## src/rtl/sram_access_arbiter_if.sv

```systemverilog
// SRAM access arbiter bus bundle: CPU and video request/response handshakes
// plus the SRAM pin-side signals (DQ tri-state split into in/out/enable).
// The slave modport is taken by the arbiter; the master modport by whatever
// drives the requests and terminates the SRAM pins.
interface sram_access_arbiter_if #(
    parameter int ADDR_W = 20,
    parameter int DATA_W = 16
);
    logic              CPU_Req;
    logic              CPU_R_W;
    logic [15:0]       CPU_Addr;
    logic [DATA_W-1:0] CPU_WData;
    logic [DATA_W-1:0] CPU_RData;
    logic              CPU_Ready;

    logic              Vid_Req;
    logic [ADDR_W-1:0] Vid_Addr;
    logic [DATA_W-1:0] Vid_RData;
    logic              Vid_Valid;

    logic              Busy;

    logic [ADDR_W-1:0] SRAM_ADDR;
    logic [DATA_W-1:0] SRAM_DQ_In;
    logic [DATA_W-1:0] SRAM_DQ_Out;
    logic              SRAM_DQ_OE;
    logic              SRAM_CE_N;
    logic              SRAM_OE_N;
    logic              SRAM_WE_N;
    logic              SRAM_LB_N;
    logic              SRAM_UB_N;

    modport slave (
        input  CPU_Req, CPU_R_W, CPU_Addr, CPU_WData,
        output CPU_RData, CPU_Ready,
        input  Vid_Req, Vid_Addr,
        output Vid_RData, Vid_Valid,
        output Busy,
        output SRAM_ADDR, SRAM_DQ_Out, SRAM_DQ_OE,
        output SRAM_CE_N, SRAM_OE_N, SRAM_WE_N, SRAM_LB_N, SRAM_UB_N,
        input  SRAM_DQ_In
    );

    modport master (
        output CPU_Req, CPU_R_W, CPU_Addr, CPU_WData,
        input  CPU_RData, CPU_Ready,
        output Vid_Req, Vid_Addr,
        input  Vid_RData, Vid_Valid,
        input  Busy,
        input  SRAM_ADDR, SRAM_DQ_Out, SRAM_DQ_OE,
        input  SRAM_CE_N, SRAM_OE_N, SRAM_WE_N, SRAM_LB_N, SRAM_UB_N,
        output SRAM_DQ_In
    );
endinterface

```

## src/rtl/sram_access_arbiter.sv

```systemverilog
// SRAM access arbiter: shares one asynchronous SRAM between the CPU memory
// path and the video fetch path, sequencing IDLE -> SETUP -> ACCESS -> HOLD
// with fully registered chip controls and DQ tri-state enable.
// Build option: define SRAM_ARB_VID_PRIORITY_EN to make video win every tie
// in IDLE; otherwise ties are resolved round-robin on the last grant.
module sram_access_arbiter #(
    parameter int ADDR_W      = 20,
    parameter int DATA_W      = 16,
    parameter int WAIT_CYCLES = 2
) (
    input logic                    Clk,
    input logic                    Reset,
    sram_access_arbiter_if.slave   bus_if
);

    if (WAIT_CYCLES < 1) begin : g_bad_wait
        $error("sram_access_arbiter: WAIT_CYCLES must be at least 1");
    end
    if (ADDR_W < 16) begin : g_bad_addr
        $error("sram_access_arbiter: ADDR_W must be at least 16");
    end

    localparam int CNT_W = (WAIT_CYCLES > 1) ? $clog2(WAIT_CYCLES) : 1;

    typedef enum logic [1:0] {
        IDLE,
        SETUP,
        ACCESS,
        HOLD
    } state_t;

    state_t             state, state_d;
    logic [CNT_W-1:0]   cnt, cnt_d;
    logic               op_wr, wr_d;
    logic               gnt_vid, vid_d;
    logic               pick_vid;
    logic [ADDR_W-1:0]  addr_d;
    logic [DATA_W-1:0]  wdata_d;
    logic [DATA_W-1:0]  cpu_rdata_d, vid_rdata_d;
    logic               ce_n_d, oe_n_d, we_n_d, dq_oe_d;
    logic               cpu_rdy_d, vid_val_d, busy_d;
`ifndef SRAM_ARB_VID_PRIORITY_EN
    logic               last_vid, last_d;
`endif

    // Next-state, latch and capture logic; outputs are decoded from the
    // state being entered so every pin is a flop that matches its state.
    always_comb begin
        state_d     = state;
        cnt_d       = cnt;
        wr_d        = op_wr;
        vid_d       = gnt_vid;
        addr_d      = bus_if.SRAM_ADDR;
        wdata_d     = bus_if.SRAM_DQ_Out;
        cpu_rdata_d = bus_if.CPU_RData;
        vid_rdata_d = bus_if.Vid_RData;
        pick_vid    = 1'b0;
`ifndef SRAM_ARB_VID_PRIORITY_EN
        last_d      = last_vid;
`endif

        case (state)
            IDLE: begin
                if (bus_if.CPU_Req && bus_if.Vid_Req) begin
`ifdef SRAM_ARB_VID_PRIORITY_EN
                    pick_vid = 1'b1;
`else
                    pick_vid = ~last_vid;
`endif
                end else begin
                    pick_vid = bus_if.Vid_Req;
                end
                if (bus_if.CPU_Req || bus_if.Vid_Req) begin
                    state_d = SETUP;
                    vid_d   = pick_vid;
`ifndef SRAM_ARB_VID_PRIORITY_EN
                    last_d  = pick_vid;
`endif
                    if (pick_vid) begin
                        addr_d = bus_if.Vid_Addr;
                        wr_d   = 1'b0;
                    end else begin
                        addr_d  = ADDR_W'(bus_if.CPU_Addr);
                        wr_d    = bus_if.CPU_R_W;
                        wdata_d = bus_if.CPU_WData;
                    end
                end
            end
            SETUP: begin
                state_d = ACCESS;
                cnt_d   = CNT_W'(WAIT_CYCLES - 1);
            end
            ACCESS: begin
                if (cnt == '0) begin
                    state_d = HOLD;
                    if (!op_wr) begin
                        if (gnt_vid) vid_rdata_d = bus_if.SRAM_DQ_In;
                        else         cpu_rdata_d = bus_if.SRAM_DQ_In;
                    end
                end else begin
                    cnt_d = cnt - 1'b1;
                end
            end
            HOLD: begin
                state_d = IDLE;
            end
            default: begin
                state_d = IDLE;
            end
        endcase

        ce_n_d    = 1'b1;
        oe_n_d    = 1'b1;
        we_n_d    = 1'b1;
        dq_oe_d   = 1'b0;
        cpu_rdy_d = 1'b0;
        vid_val_d = 1'b0;
        busy_d    = (state_d != IDLE);
        case (state_d)
            SETUP: begin
                ce_n_d  = 1'b0;
                dq_oe_d = wr_d;
            end
            ACCESS: begin
                ce_n_d  = 1'b0;
                oe_n_d  = wr_d;
                we_n_d  = ~wr_d;
                dq_oe_d = wr_d;
            end
            HOLD: begin
                ce_n_d    = 1'b0;
                dq_oe_d   = wr_d;
                cpu_rdy_d = ~vid_d;
                vid_val_d = vid_d;
            end
            default: begin
            end
        endcase
    end

    // State, sequencing registers and all registered outputs; reset aborts
    // any access in flight without issuing a completion pulse.
    always_ff @(posedge Clk or negedge Reset) begin
        if (!Reset) begin
            state              <= IDLE;
            cnt                <= '0;
            op_wr              <= 1'b0;
            gnt_vid            <= 1'b0;
`ifndef SRAM_ARB_VID_PRIORITY_EN
            last_vid           <= 1'b0;
`endif
            bus_if.SRAM_ADDR   <= '0;
            bus_if.SRAM_DQ_Out <= '0;
            bus_if.SRAM_DQ_OE  <= 1'b0;
            bus_if.SRAM_CE_N   <= 1'b1;
            bus_if.SRAM_OE_N   <= 1'b1;
            bus_if.SRAM_WE_N   <= 1'b1;
            bus_if.SRAM_LB_N   <= 1'b1;
            bus_if.SRAM_UB_N   <= 1'b1;
            bus_if.CPU_RData   <= '0;
            bus_if.Vid_RData   <= '0;
            bus_if.CPU_Ready   <= 1'b0;
            bus_if.Vid_Valid   <= 1'b0;
            bus_if.Busy        <= 1'b0;
        end else begin
            state              <= state_d;
            cnt                <= cnt_d;
            op_wr              <= wr_d;
            gnt_vid            <= vid_d;
`ifndef SRAM_ARB_VID_PRIORITY_EN
            last_vid           <= last_d;
`endif
            bus_if.SRAM_ADDR   <= addr_d;
            bus_if.SRAM_DQ_Out <= wdata_d;
            bus_if.SRAM_DQ_OE  <= dq_oe_d;
            bus_if.SRAM_CE_N   <= ce_n_d;
            bus_if.SRAM_OE_N   <= oe_n_d;
            bus_if.SRAM_WE_N   <= we_n_d;
            bus_if.SRAM_LB_N   <= ce_n_d;
            bus_if.SRAM_UB_N   <= ce_n_d;
            bus_if.CPU_RData   <= cpu_rdata_d;
            bus_if.Vid_RData   <= vid_rdata_d;
            bus_if.CPU_Ready   <= cpu_rdy_d;
            bus_if.Vid_Valid   <= vid_val_d;
            bus_if.Busy        <= busy_d;
        end
    end

endmodule

```

## src/flat_wrapper.sv

```systemverilog
// flat-port wrapper written by rule: the top's interface ports become plain ports
module sram_access_arbiter_flat 
#(
    parameter int ADDR_W      = 20,
    parameter int DATA_W      = 16,
    parameter int WAIT_CYCLES = 2
)
  (Clk, Reset, bus_if_CPU_Req, bus_if_CPU_R_W, bus_if_CPU_Addr, bus_if_CPU_WData, bus_if_CPU_RData, bus_if_CPU_Ready, bus_if_Vid_Req, bus_if_Vid_Addr, bus_if_Vid_RData, bus_if_Vid_Valid, bus_if_Busy, bus_if_SRAM_ADDR, bus_if_SRAM_DQ_Out, bus_if_SRAM_DQ_OE, bus_if_SRAM_CE_N, bus_if_SRAM_OE_N, bus_if_SRAM_WE_N, bus_if_SRAM_LB_N, bus_if_SRAM_UB_N, bus_if_SRAM_DQ_In);
  sram_access_arbiter_if #(.ADDR_W(ADDR_W), .DATA_W(DATA_W)) bus_if_i ();
  input logic Clk;
  input logic Reset;
  input wire logic [$bits(bus_if_i.CPU_Req)-1:0] bus_if_CPU_Req;
  input wire logic [$bits(bus_if_i.CPU_R_W)-1:0] bus_if_CPU_R_W;
  input wire logic [$bits(bus_if_i.CPU_Addr)-1:0] bus_if_CPU_Addr;
  input wire logic [$bits(bus_if_i.CPU_WData)-1:0] bus_if_CPU_WData;
  output wire logic [$bits(bus_if_i.CPU_RData)-1:0] bus_if_CPU_RData;
  output wire logic [$bits(bus_if_i.CPU_Ready)-1:0] bus_if_CPU_Ready;
  input wire logic [$bits(bus_if_i.Vid_Req)-1:0] bus_if_Vid_Req;
  input wire logic [$bits(bus_if_i.Vid_Addr)-1:0] bus_if_Vid_Addr;
  output wire logic [$bits(bus_if_i.Vid_RData)-1:0] bus_if_Vid_RData;
  output wire logic [$bits(bus_if_i.Vid_Valid)-1:0] bus_if_Vid_Valid;
  output wire logic [$bits(bus_if_i.Busy)-1:0] bus_if_Busy;
  output wire logic [$bits(bus_if_i.SRAM_ADDR)-1:0] bus_if_SRAM_ADDR;
  output wire logic [$bits(bus_if_i.SRAM_DQ_Out)-1:0] bus_if_SRAM_DQ_Out;
  output wire logic [$bits(bus_if_i.SRAM_DQ_OE)-1:0] bus_if_SRAM_DQ_OE;
  output wire logic [$bits(bus_if_i.SRAM_CE_N)-1:0] bus_if_SRAM_CE_N;
  output wire logic [$bits(bus_if_i.SRAM_OE_N)-1:0] bus_if_SRAM_OE_N;
  output wire logic [$bits(bus_if_i.SRAM_WE_N)-1:0] bus_if_SRAM_WE_N;
  output wire logic [$bits(bus_if_i.SRAM_LB_N)-1:0] bus_if_SRAM_LB_N;
  output wire logic [$bits(bus_if_i.SRAM_UB_N)-1:0] bus_if_SRAM_UB_N;
  input wire logic [$bits(bus_if_i.SRAM_DQ_In)-1:0] bus_if_SRAM_DQ_In;
  assign bus_if_i.CPU_Req = bus_if_CPU_Req;
  assign bus_if_i.CPU_R_W = bus_if_CPU_R_W;
  assign bus_if_i.CPU_Addr = bus_if_CPU_Addr;
  assign bus_if_i.CPU_WData = bus_if_CPU_WData;
  assign bus_if_CPU_RData = bus_if_i.CPU_RData;
  assign bus_if_CPU_Ready = bus_if_i.CPU_Ready;
  assign bus_if_i.Vid_Req = bus_if_Vid_Req;
  assign bus_if_i.Vid_Addr = bus_if_Vid_Addr;
  assign bus_if_Vid_RData = bus_if_i.Vid_RData;
  assign bus_if_Vid_Valid = bus_if_i.Vid_Valid;
  assign bus_if_Busy = bus_if_i.Busy;
  assign bus_if_SRAM_ADDR = bus_if_i.SRAM_ADDR;
  assign bus_if_SRAM_DQ_Out = bus_if_i.SRAM_DQ_Out;
  assign bus_if_SRAM_DQ_OE = bus_if_i.SRAM_DQ_OE;
  assign bus_if_SRAM_CE_N = bus_if_i.SRAM_CE_N;
  assign bus_if_SRAM_OE_N = bus_if_i.SRAM_OE_N;
  assign bus_if_SRAM_WE_N = bus_if_i.SRAM_WE_N;
  assign bus_if_SRAM_LB_N = bus_if_i.SRAM_LB_N;
  assign bus_if_SRAM_UB_N = bus_if_i.SRAM_UB_N;
  assign bus_if_i.SRAM_DQ_In = bus_if_SRAM_DQ_In;
  sram_access_arbiter #(.ADDR_W(ADDR_W), .DATA_W(DATA_W), .WAIT_CYCLES(WAIT_CYCLES)) u_core (.Clk(Clk), .Reset(Reset), .bus_if(bus_if_i));
endmodule
```

## config.mk

```make
export PLATFORM = asap7
export DESIGN_NAME = sram_access_arbiter_flat
export DESIGN_NICKNAME = d
export VERILOG_FILES = /design/src/rtl/sram_access_arbiter_if.sv /design/src/rtl/sram_access_arbiter.sv /design/src/flat_wrapper.sv
export SDC_FILE = /design/constraint.sdc
export NUM_CORES = 1
export LEC_CHECK = 0
export ABC_AREA = 1
export BUFFER_PORTS_ARGS = -buffer_cell BUFx2_ASAP7_75t_R
export CAP_MARGIN = 10
export CORE_MARGIN = 2
export CORE_UTILIZATION = 40
export CORNER = TC
export CTS_BUF_LIST = BUFx8_ASAP7_75t_R
export CTS_CLUSTER_DIAMETER = 15
export DETAILED_ROUTE_END_ITERATION = 7
export PLACE_DENSITY = 0.69
export SLEW_MARGIN = 20
export SYNTH_ARGS = -nofsm -noshare
export SYNTH_HDL_FRONTEND = slang
export SYNTH_SLANG_ARGS = --single-unit
```

## constraint.sdc

```tcl
# times in ps, capacitances in fF
create_clock -name Clk -period 293 [get_ports Clk]
set_input_delay 29.3 -clock Clk [delete_from_list [all_inputs] [get_ports Clk]]
set_output_delay 29.3 -clock Clk [all_outputs]
set_load 2 [all_outputs]
```

# Word level (Yosys, flattened, before mapping)
# Index checks and enable logic that the tools add are counted.
[totals]
reg_bits = 81
latch_bits = 0
ram_bits = 0
mem_bits_ro = 0
out_inout_bits = 77
word_cells = 59
mem_count = 0
[op_classes]
add_sub_neg = 1
n_mul = 0
n_div = 0
magnitude_cmp = 0
n_eq_ne = 6
shifts = 0
mux = 19
n_bitwise = 7
reduce_logical = 10
[ops]
columns = ["cell", "count"]
rows = [
  ["$mux W20", 1],
  ["$mux W1", 14],
  ["$eq A2 B2 Y1 const B", 4],
  ["$pmux W2 S4", 1],
  ["$reduce_and A4 Y1", 2],
  ["$not A1 Y1", 7],
  ["$eq A2 B1 Y1 const B", 2],
  ["$mux W2", 2],
  ["$reduce_bool A2 Y1", 2],
  ["$reduce_and A3 Y1", 1],
  ["$reduce_or A3 Y1", 1],
  ["$logic_not A2 Y1", 1],
  ["$pmux W1 S2", 1],
  ["$reduce_and A2 Y1", 1],
  ["$logic_and A1 B1 Y1", 1],
  ["$logic_or A1 B1 Y1", 1],
  ["$sub A1 B1 Y1 const B", 1],
]

# Logic depth before layout (Yosys ltp)
# Gate-level depths: netlist (run 1).
[logic_depth]
depth_word = 8
mapped_depth = 7
ltp_nobuf = 5

# Worst setup path before layout (run 1)
# Ideal clock, no wire load.
[synth_timing]
path_kind = "reg-to-reg"
start = "reg u_core.state[1]"
end = "reg, netlist name u_core.bus_if.SRAM_ADDR[10]"
t_arrival_ps = 230.0
path_slack_ps = 38.7
path_stages_with_launch = 7
synth_period_minus_slack_ps = 254.3
cell_sequence = "DFFASRHQNx1 > NAND2x2 > NOR2x2 > INVx4 > BUFx2 > NAND2x1 > OAI21x1"
[synth_via]
elab_chain_cells = 2
[synth_lines]
columns = ["item", "line", "text"]
rows = [
  ["from (decl)", "sram_access_arbiter.sv:32", "state_t state, state_d;"],
  ["from (signal assigned)", "sram_access_arbiter.sv:166", "state <= state_d;"],
  ["$logic_not A2 Y1", "sram_access_arbiter.sv:62", "case (state)"],
  ["$reduce_and A2 Y1 (no line)", "n/a", ""],
]
# No other way between the ends.
# A chain may end at the register's enable or synchronous reset.

# Worst setup path in the final report (run 1)
[layout_timing]
start = "reg u_core.state[1]"
end = "reg, netlist name u_core.bus_if.SRAM_ADDR[10]"
[layout_via]
elab_chain_cells = 2
[layout_lines]
columns = ["item", "line"]
rows = [
  ["$logic_not A2 Y1", "sram_access_arbiter.sv:62"],
  ["$reduce_and A2 Y1 (no line)", "n/a"],
]
# No other way between the ends.

==> impl_metrics.toml, run 1 <==
[critical_path]
crit_required_ps = 329
crit_type = "reg2reg"
cp_max_fo = 25
end_kind = "register"
worstPathArrival_ps = 317
cp-start-kind = "register"

[global_routing]
grt_pass1_vias = 4693
grt_pass1_wl_um = 2410
grt_overflow = 0
grt_start_max_net_pins = 36
track_usage_pct = 7.04

[timing]
finalCritPeriodShare_pct = 95.8
grt_setup_unrepaired = "false"
slew_headroom_pct = 62.9
fin_crit_ps = 281
setup_tns_ps = 0
finalWorstSetupSlack_ps = 12.4
max_freq_mhz = 3560
setup-violations-final = 0
report.final.slew_viol_count = 0
hold_viol_final = 0
worst_pin_slew_ps = 119
fin_skew_ps = 3.17

[yosys]
synth_top_area_share_pct = 50.1
async_flop_share_pct = 100
post-synth-top-area-cell = "DFFASRHQNx1"
ys_top_cells_by_area = "DFFASRHQNx1 (50%), OAI21x1 (9.7%), NOR2x1 (8.6%)"
synth_area_per_cell_um2 = 0.135
synth_cells = 454
ys_types = 22
ys_seq_area_share_pct = 50.1
ys_ff_latch = 81
syn_area_um2 = 61.3
ys.flop_type = "DFFASRHQNx1"
yosys_warnings = 1

[clocking]
clock_latency_ps = 54
numClockSinks = 81
clockRootBuffer = "BUFx8"
clockBufferDepth = 2
cts.repair.resized = 0
cts_tree = "done"
clk_pin_slew_worst_paths_ps = 16
htree_levels = 3
numCtsBuffers = 9

[cells_and_area]
instances_no_fill = 830
fin_nets = 809
area_growth_pct = 37.5
regArea_um2 = 30.7
drive_gt1_share_pct = 32.6
final_area_um2 = 84.3
diodes = 0
n_fill_cell = 797
multi_input_area_um2 = 23.3

[floorplanning]
die_area_um2 = 268
start_util_pct = 41.0
row_count = 45
io_pins = 150
core_area_um2 = 150
die_h_um = 16.4
die_w_um = 16.4

[place]
pre_cts_ws_ps = 20.4
dp.cells = 758
routabilityCongestion = 0.552
dp_hpwl_um = 1170
place_area_um2 = 77.7
io_buffer_count = 149

[worst_hold_path]
hp-class = "in2async"

[detailed_routing]
drc = 0
drt-m2-wl_um = 543
num_vias = 4858
dr.pass1.iters = 4
wirelength_um = 1520
dr_wl_m4_um = 195
m3WireLength_um = 707
ant_nets = 0
routed_via_density = 5.85
wl_per_cell_um = 1.83
drtIter0Drc = 104

[power]
leakagePower_nw = 54.3
p_per_area_nw_per_um2 = 22900
power_mw = 1.93
vdd_ir_drop_max_mv = 6.38

[job]
cap_violations = 0

[status]
status = "complete, no violations"
-- routing by layer --
layer,GRT usage (%),share of wire (%),up-vias
M6,0,0,0
M1,-,-,1861
M7,0,0,-
M3,13.6,46,323
M4,4.11,13,76
M2,14.3,36,2598
M5,2.56,4.9,0
-- area by class of cell --
| cell class | instances | area share, % |
|---|---|---|
| repair buffers | 218 | 19.6 |
| tie cells | 81 | 4.20 |
| clock buffers | 13 | 2.70 |
| flip-flops and latches | 81 | 36.4 |
| well taps | 90 | 3.11 |
| clock inverters | 2 | 0.156 |
| inverters | 118 | 6.19 |
| multi-input cells | 227 | 27.6 |
-- synth_stat cells, types with 2 or more instances --
master / n
INVx1: 116
DFFASRHQNx1: 81
NOR2x1: 60
OAI21x1: 51
NAND2x1: 34
AOI21x1: 33
AND4x1: 32
BUFx2: 21
AO21x1: 7
BUFx3: 5
NAND2x2: 2
NAND3x1: 2
-- cells by family after synthesis --
group,synth area share [%]
buffers and inverters,11.9
AND/OR/NAND/NOR,20.5
AO/OA/AOI/OAI,17.1
flip-flops,50.1
XOR/XNOR,0.262
other,0.0713
-- final timing paths --
kind / cells after the start / from / to / slack [ps]
hold reg to reg: 3 / u_core.bus_if.CPU_RData[7] / u_core.bus_if.CPU_RData[7] / 70
min in group Clk: 4 / bus_if_CPU_WData[1] / u_core.bus_if.SRAM_DQ_Out[1] / 10
hold / removal: 2 / Reset / u_core.bus_if.CPU_RData[0] / 7
setup reg to reg: 7 / u_core.state[1] / u_core.bus_if.SRAM_ADDR[10] / 12
setup / recovery: 7 / u_core.state[1] / u_core.bus_if.SRAM_ADDR[10] / 12
max in group asynchronous: 3 / Reset / u_core.bus_if.Vid_RData[14] / 199
-- report_power, final --
| part | internal (mW) | total [mW] | switching, mW |
|---|---|---|---|
| logic | 0.408 | 1.06 | 0.655 |
| registers | 0.551 | 0.606 | 0.0549 |
| clock network | 0.152 | 0.262 | 0.110 |
| total | 1.11 | 1.93 | 0.821 |
-- registers in the layout (all words and copies together) (netlist names) --
| register | cells |
|---|---|
| u_core.gnt_vid | 1 |
| u_core.bus_if.SRAM_DQ_Out | 16 |
| u_core.last_vid | 1 |
| u_core.state | 2 |
| u_core.cnt | 1 |
| u_core.bus_if.SRAM_DQ_OE | 1 |
| u_core.bus_if.SRAM_CE_N | 1 |
| u_core.op_wr | 1 |
| u_core.bus_if.Vid_RData | 16 |
| u_core.bus_if.CPU_Ready | 1 |
| u_core.bus_if.SRAM_OE_N | 1 |
| u_core.bus_if.SRAM_ADDR | 20 |
| u_core.bus_if.Busy | 1 |
| u_core.bus_if.Vid_Valid | 1 |
| u_core.bus_if.CPU_RData | 16 |
| u_core.bus_if.SRAM_WE_N | 1 |
-- metrics by stage --
| step | utilization (%) | hold WS, ps |
|---|---|---|
| after floorplan | - | 2.63 |
| after global placement | 51.9 | 50.6 |
| after detailed placement | 51.9 | 51.2 |
| after CTS | 56.2 | 8.05 |
| after global routing | 56.3 | 6.58 |
| final | 56.3 | 6.70 |
-- what timing repair did --
action | CTS | global route
endpoints found under the setup margin | 0 | 16
hold endpoints to repair | 53 | 0
setup buffers | 0 | 3
hold buffers | 54 | 0
-- cells in the final DEF (no fill, tap or decap), drive strengths merged, types with 2 or more instances in the layout --
cell and instances:
INV 120, OAI21 51, NAND3 2, NOR2 61
AOI21 33, NAND2 36, AND4 32, TIEHI 81
BUF 231, AO21 7, DFFASRHQN 81
-- critical path: stages (launching register included) --
cell and delay, ps:
DFFASRHQNx1 76, NAND2x2 30, NOR2x2 21, BUFx6f 36
INVx4 39, NAND2x1 19, OAI21x1 11, BUFx2 20
Note: power is estimated with default switching activity, not from simulation.
==> inputs of run 2 (changes only) <==
Settings changed: CAP_MARGIN 10 to default, CORE_UTILIZATION 40 to 28, PLACE_DENSITY 0.69 to 0.53.
==> impl_metrics.toml, run 2 (same netlist as run 1, synthesis figures left out) <==
[power]
leakagePower_nw = 53.8
p_per_area_nw_per_um2 = 22600
vdd_ir_drop_max_mv = 6.75

[detailed_routing]
drtIter0Drc = 88
wirelength_um = 1560
m3WireLength_um = 688
ant_nets = 0
dr_wl_m4_um = 202
dr.pass1.iters = 2
num_vias = 4776
dr.max_layer_used = "M5"
drc = 0
wl_per_cell_um = 1.84
drt-m2-wl_um = 601
routed_via_density = 5.63

[cells_and_area]
multi_input_area_um2 = 23.3
layout_commonest_cell = "BUFx2"
fin_nets = 808
drive_gt1_share_pct = 32.6
diodes = 0
area_growth_pct = 37.9
regArea_um2 = 30.7
final_cell_mix = "BUFx2 (203), INVx1 (116), DFFASRHQNx1 (81), TIEHIx1 (81), NOR2x1 (60)"
final_area_um2 = 84.5
n_fill_cell = 1087
largest_reg_flops = 20
largest_register = "u_core.bus_if.SRAM_ADDR"

[critical_path]
cp_max_fo = 25
worst-path-buf-inv = 3
cp_top_family = "buffers and inverters"
slowest_delay_ps = 81
end_kind = "register"
crit_required_ps = 331
crit_type = "reg2reg"
path_cells = "NAND2x2 -> NOR2x2 -> BUFx6f -> INVx6 -> NAND2x1 -> OAI21x1 -> BUFx2"
slowest_stage = "DFFASRHQNx1"
cp-start-kind = "register"
worstPathArrival_ps = 319

[timing]
fin_skew_ps = 3.31
fin_crit_ps = 281
slew_headroom_pct = 59.4
max_freq_mhz = 3560
worst_pin_slew_ps = 130
hold_viol_final = 0
setup_tns_ps = 0
finalWorstSetupSlack_ps = 12.1
finalCritPeriodShare_pct = 95.9
hold_ws_ps = 8.00
grt_setup_unrepaired = "false"
report.final.slew_viol_count = 0
setup-violations-final = 0

[floorplanning]
row_count = 54
die_h_um = 18.8
io_pins = 150
core_area_um2 = 215
die_w_um = 18.8
die_area_um2 = 353
start_util_pct = 28.5

[place]
pre_cts_ws_ps = 22.6
dp_hpwl_um = 1210
io_buffer_count = 149
place_area_um2 = 78.2
routabilityCongestion = 0.539

[clocking]
cts_tree = "done"
clockRootBuffer = "BUFx8"
numCtsBuffers = 9
clock_latency_ps = 55
clk_pin_slew_worst_paths_ps = 18
htree_levels = 3
numClockSinks = 81
clockBufferDepth = 2

[global_routing]
grt_pass1_vias = 4583
track_usage_pct = 5.38
grt_start_max_net_pins = 34
grt_overflow = 0
grt_pass1_wl_um = 2420

[status]
status = "complete, no violations"

[job]
cap_violations = 0

[worst_hold_path]
hp-class = "in2reg"
run 2: cell type report:
type | count | area share, %
Clock buffer | 9 | 1.86
Clock inverter | 7 | 0.794
Inverter | 118 | 6.21
Multi-Input combinational cell | 227 | 27.5
Sequential cell | 81 | 36.3
Tap cell | 108 | 3.73
Tie cell | 81 | 4.19
Timing Repair Buffer | 217 | 19.4
run 2: report_power, final:
part	internal, mW	switching, mW
clock	0.118	0.133
sequential	0.550	0.0544
combinational	0.405	0.652
run 2: metal layers:
| metal | vias to the layer above | global-route usage, % |
|---|---|---|
| M7 | - | 0 |
| M6 | 0 | 0 |
| M5 | 0 | 1.55 |
| M4 | 74 | 3.30 |
| M3 | 281 | 9.99 |
| M2 | 2561 | 11.7 |
| M1 | 1860 | - |
run 2: final timing paths:
kind | startpoint | end | slack, ps | cells past startpoint
max | u_core.state[1] | u_core.bus_if.SRAM_ADDR[7] | 12 | 7
min | bus_if_CPU_WData[10] | u_core.bus_if.SRAM_DQ_Out[10] | 8 | 4
max reg2reg | u_core.state[1] | u_core.bus_if.SRAM_ADDR[7] | 12 | 7
min reg2reg | u_core.bus_if.CPU_RData[15] | u_core.bus_if.CPU_RData[15] | 69 | 3
max in group asynchronous | Reset | u_core.bus_if.Vid_RData[3] | 197 | 3
min in group asynchronous | Reset | u_core.bus_if.CPU_RData[13] | 8 | 2
run 2: metrics by stage:
step / util [%] / instances / power [mW]
global placement: 36.4 / 777 / 1.62
global route: 39.3 / 848 / 2.01
CTS: 39.3 / 847 / 1.94
finish: 39.3 / 848 / 1.91
floorplan: - / 534 / 1.36
detailed placement: 36.4 / 777 / 1.63
run 2: what timing repair did:
action	CTS	global route
setup endpoints to repair	0	16
setup buffers	0	1
hold buffers	54	0
hold endpoints to repair	56	0
resized for setup	0	2
run 2: tightest hold or removal path, delay by kind of cell:
kind | cells | cell delay [ps]
compound gates | 1 | 8
buf+inv | 3 | 40
==> inputs of run 3 (changes only) <==
--- a/config.mk
+++ b/config.mk
@@ -8,3 +8,3 @@
 export ABC_AREA = 1
-export BUFFER_PORTS_ARGS = -buffer_cell BUFx2_ASAP7_75t_R
+export CORE_ASPECT_RATIO = 0.8
 export CORE_MARGIN = 2
@@ -15,3 +15,4 @@
 export DETAILED_ROUTE_END_ITERATION = 7
-export PLACE_DENSITY = 0.53
+export DONT_BUFFER_PORTS = 1
+export PLACE_DENSITY = 0.47
 export SLEW_MARGIN = 20
==> constraint.sdc (replaced) <==
# times in ps, capacitances in fF
create_clock -name Clk -period 293 [get_ports Clk]
set_input_delay 43.95 -clock Clk [delete_from_list [all_inputs] [get_ports Clk]]
set_output_delay 43.95 -clock Clk [all_outputs]
set_load 2 [all_outputs]
==> impl_metrics.toml, run 3 (same netlist as run 1, synthesis figures left out) <==
[critical_path]
cp_max_fo = 25
cp-start-kind = "register"
crit_required_ps = 331
end_kind = "register"
worstPathArrival_ps = 311
crit_type = "reg2reg"

[power]
vdd_ir_drop_max_mv = 5.79
p_per_area_nw_per_um2 = 24000
leakagePower_nw = 43.1

[cells_and_area]
diodes = 0
drive_gt1_share_pct = 15.3
n_fill_cell = 1043
area_growth_pct = 19.7
largest_reg_flops = 20
regArea_um2 = 30.7
multi_input_area_um2 = 23.3
fin_nets = 658
layout_commonest_cell = "INVx1"
largest_register = "u_core.bus_if.SRAM_ADDR"
final_cell_mix = "INVx1 (116), DFFASRHQNx1 (81), TIEHIx1 (81)"
instances_no_fill = 685

[detailed_routing]
ant_nets = 0
drc = 0
routed_via_density = 6.05
drtIter0Drc = 115
wl_per_cell_um = 2.18
wirelength_um = 1500
num_vias = 4144
dr.pass1.iters = 4

[place]
routabilityCongestion = 0.545
dp_hpwl_um = 1130
dp.cells = 614
io_buffer_count = 0

[clocking]
numClockSinks = 81
clk_pin_slew_worst_paths_ps = 19
numCtsBuffers = 9
cts_tree = "done"
clockRootBuffer = "BUFx8"
clock_latency_ps = 54
htree_levels = 3
clockBufferDepth = 2

[timing]
setup_tns_ps = 0
max_freq_mhz = 3660
worst_pin_slew_ps = 206
setup-violations-final = 0
report.final.slew_viol_count = 0
finalCritPeriodShare_pct = 93.3
hold_ws_ps = 5.08
fin_skew_ps = 2.95
slew_headroom_pct = 35.6
grt_setup_unrepaired = "false"
hold_viol_final = 0
fin_crit_ps = 273

[floorplanning]
core_area_um2 = 213
die_w_um = 20.5
io_pins = 150
die_area_um2 = 354
row_count = 48
start_util_pct = 28.7
die_h_um = 17.2

[global_routing]
use_m3_pct = 8.13
grt_start_max_net_pins = 82
use_m2_pct = 10.8
grt_overflow = 0
grt_pass1_vias = 3975
track_usage_pct = 5.08
grt_pass1_wl_um = 2280
top_usage_layer = "M2"
grt_util_m4_pct = 4.65

[job]
cap_violations = 0

[worst_hold_path]
hp-class = "in2reg"

[status]
status = "complete, no violations"
-- run 3: cell count changes in the layout (fill, tap and decap cells not counted) --
| cell | delta |
|---|---|
| BUFx3 | -3 |
| INVx6 | -3 |
| BUFx6f | +1 |
| BUFx8 | +3 |
| BUFx2 | -149 |
-- run 3: power by group --
group / switching (mW) / internal [mW] / total (mW)
Combinational: 0.618 / 0.286 / 0.903
Clock: 0.120 / 0.133 / 0.253
Sequential: 0.0527 / 0.550 / 0.603
-- run 3: per-stage QoR --
step                instance area [um^2]  setup slack [ps]  total power, mW  util [%]
floorplan                           64.8              38.7             1.36         -
global placement                    66.9              25.3             1.46      31.3
detailed placement                  66.9              17.8             1.47      31.3
CTS                                 73.2              4.44             1.79      34.3
global route                        73.4              8.77             1.85      34.4
finish                              73.4              19.6             1.76      34.4
-- run 3: worst max-delay path: stages (launching register included) --
cell         delay (ps)
DFFASRHQNx1          77
NAND2x2              28
NOR2x2               21
BUFx6f               34
INVx5                36
NAND2x1              18
OAI21x1              10
BUFx2                19
-- run 3: what timing repair did --
action                                  CTS  global route
endpoints found under the setup margin    0            16
setup buffers                             0             1
hold endpoints to repair                121             9
hold buffers                             54             1
-- run 3: metal layers --
layer | routed length (um) | vias up
M7 | 0 | -
M6 | 0 | 0
M5 | 77 | 2
M4 | 246 | 76
M3 | 577 | 267
M2 | 595 | 2240
M1 | - | 1559
-- run 3: cell type report --
cell class                 count  area share [%]
tie                           81            4.83
inverter                     118            7.13
tap                           96            3.82
multi-input combinational    227            31.7
clock buffer                  11            2.62
timing repair buffer          67            7.59
sequential                    81            41.9
clock inverter                 4           0.457
-- run 3: path summary, 6_finish.rpt --
path,startpoint,end,slack (ps),cells after the start
max in group asynchronous,Reset,u_core.bus_if.SRAM_OE_N,185,2
max reg2reg,u_core.state[0],u_core.bus_if.SRAM_ADDR[0],20,7
max,u_core.state[0],u_core.bus_if.SRAM_ADDR[0],20,7
min reg2reg,u_core.last_vid,u_core.last_vid,76,2
min,bus_if_CPU_WData[7],u_core.bus_if.SRAM_DQ_Out[7],5,3
min in group asynchronous,Reset,u_core.bus_if.Vid_RData[8],6,2
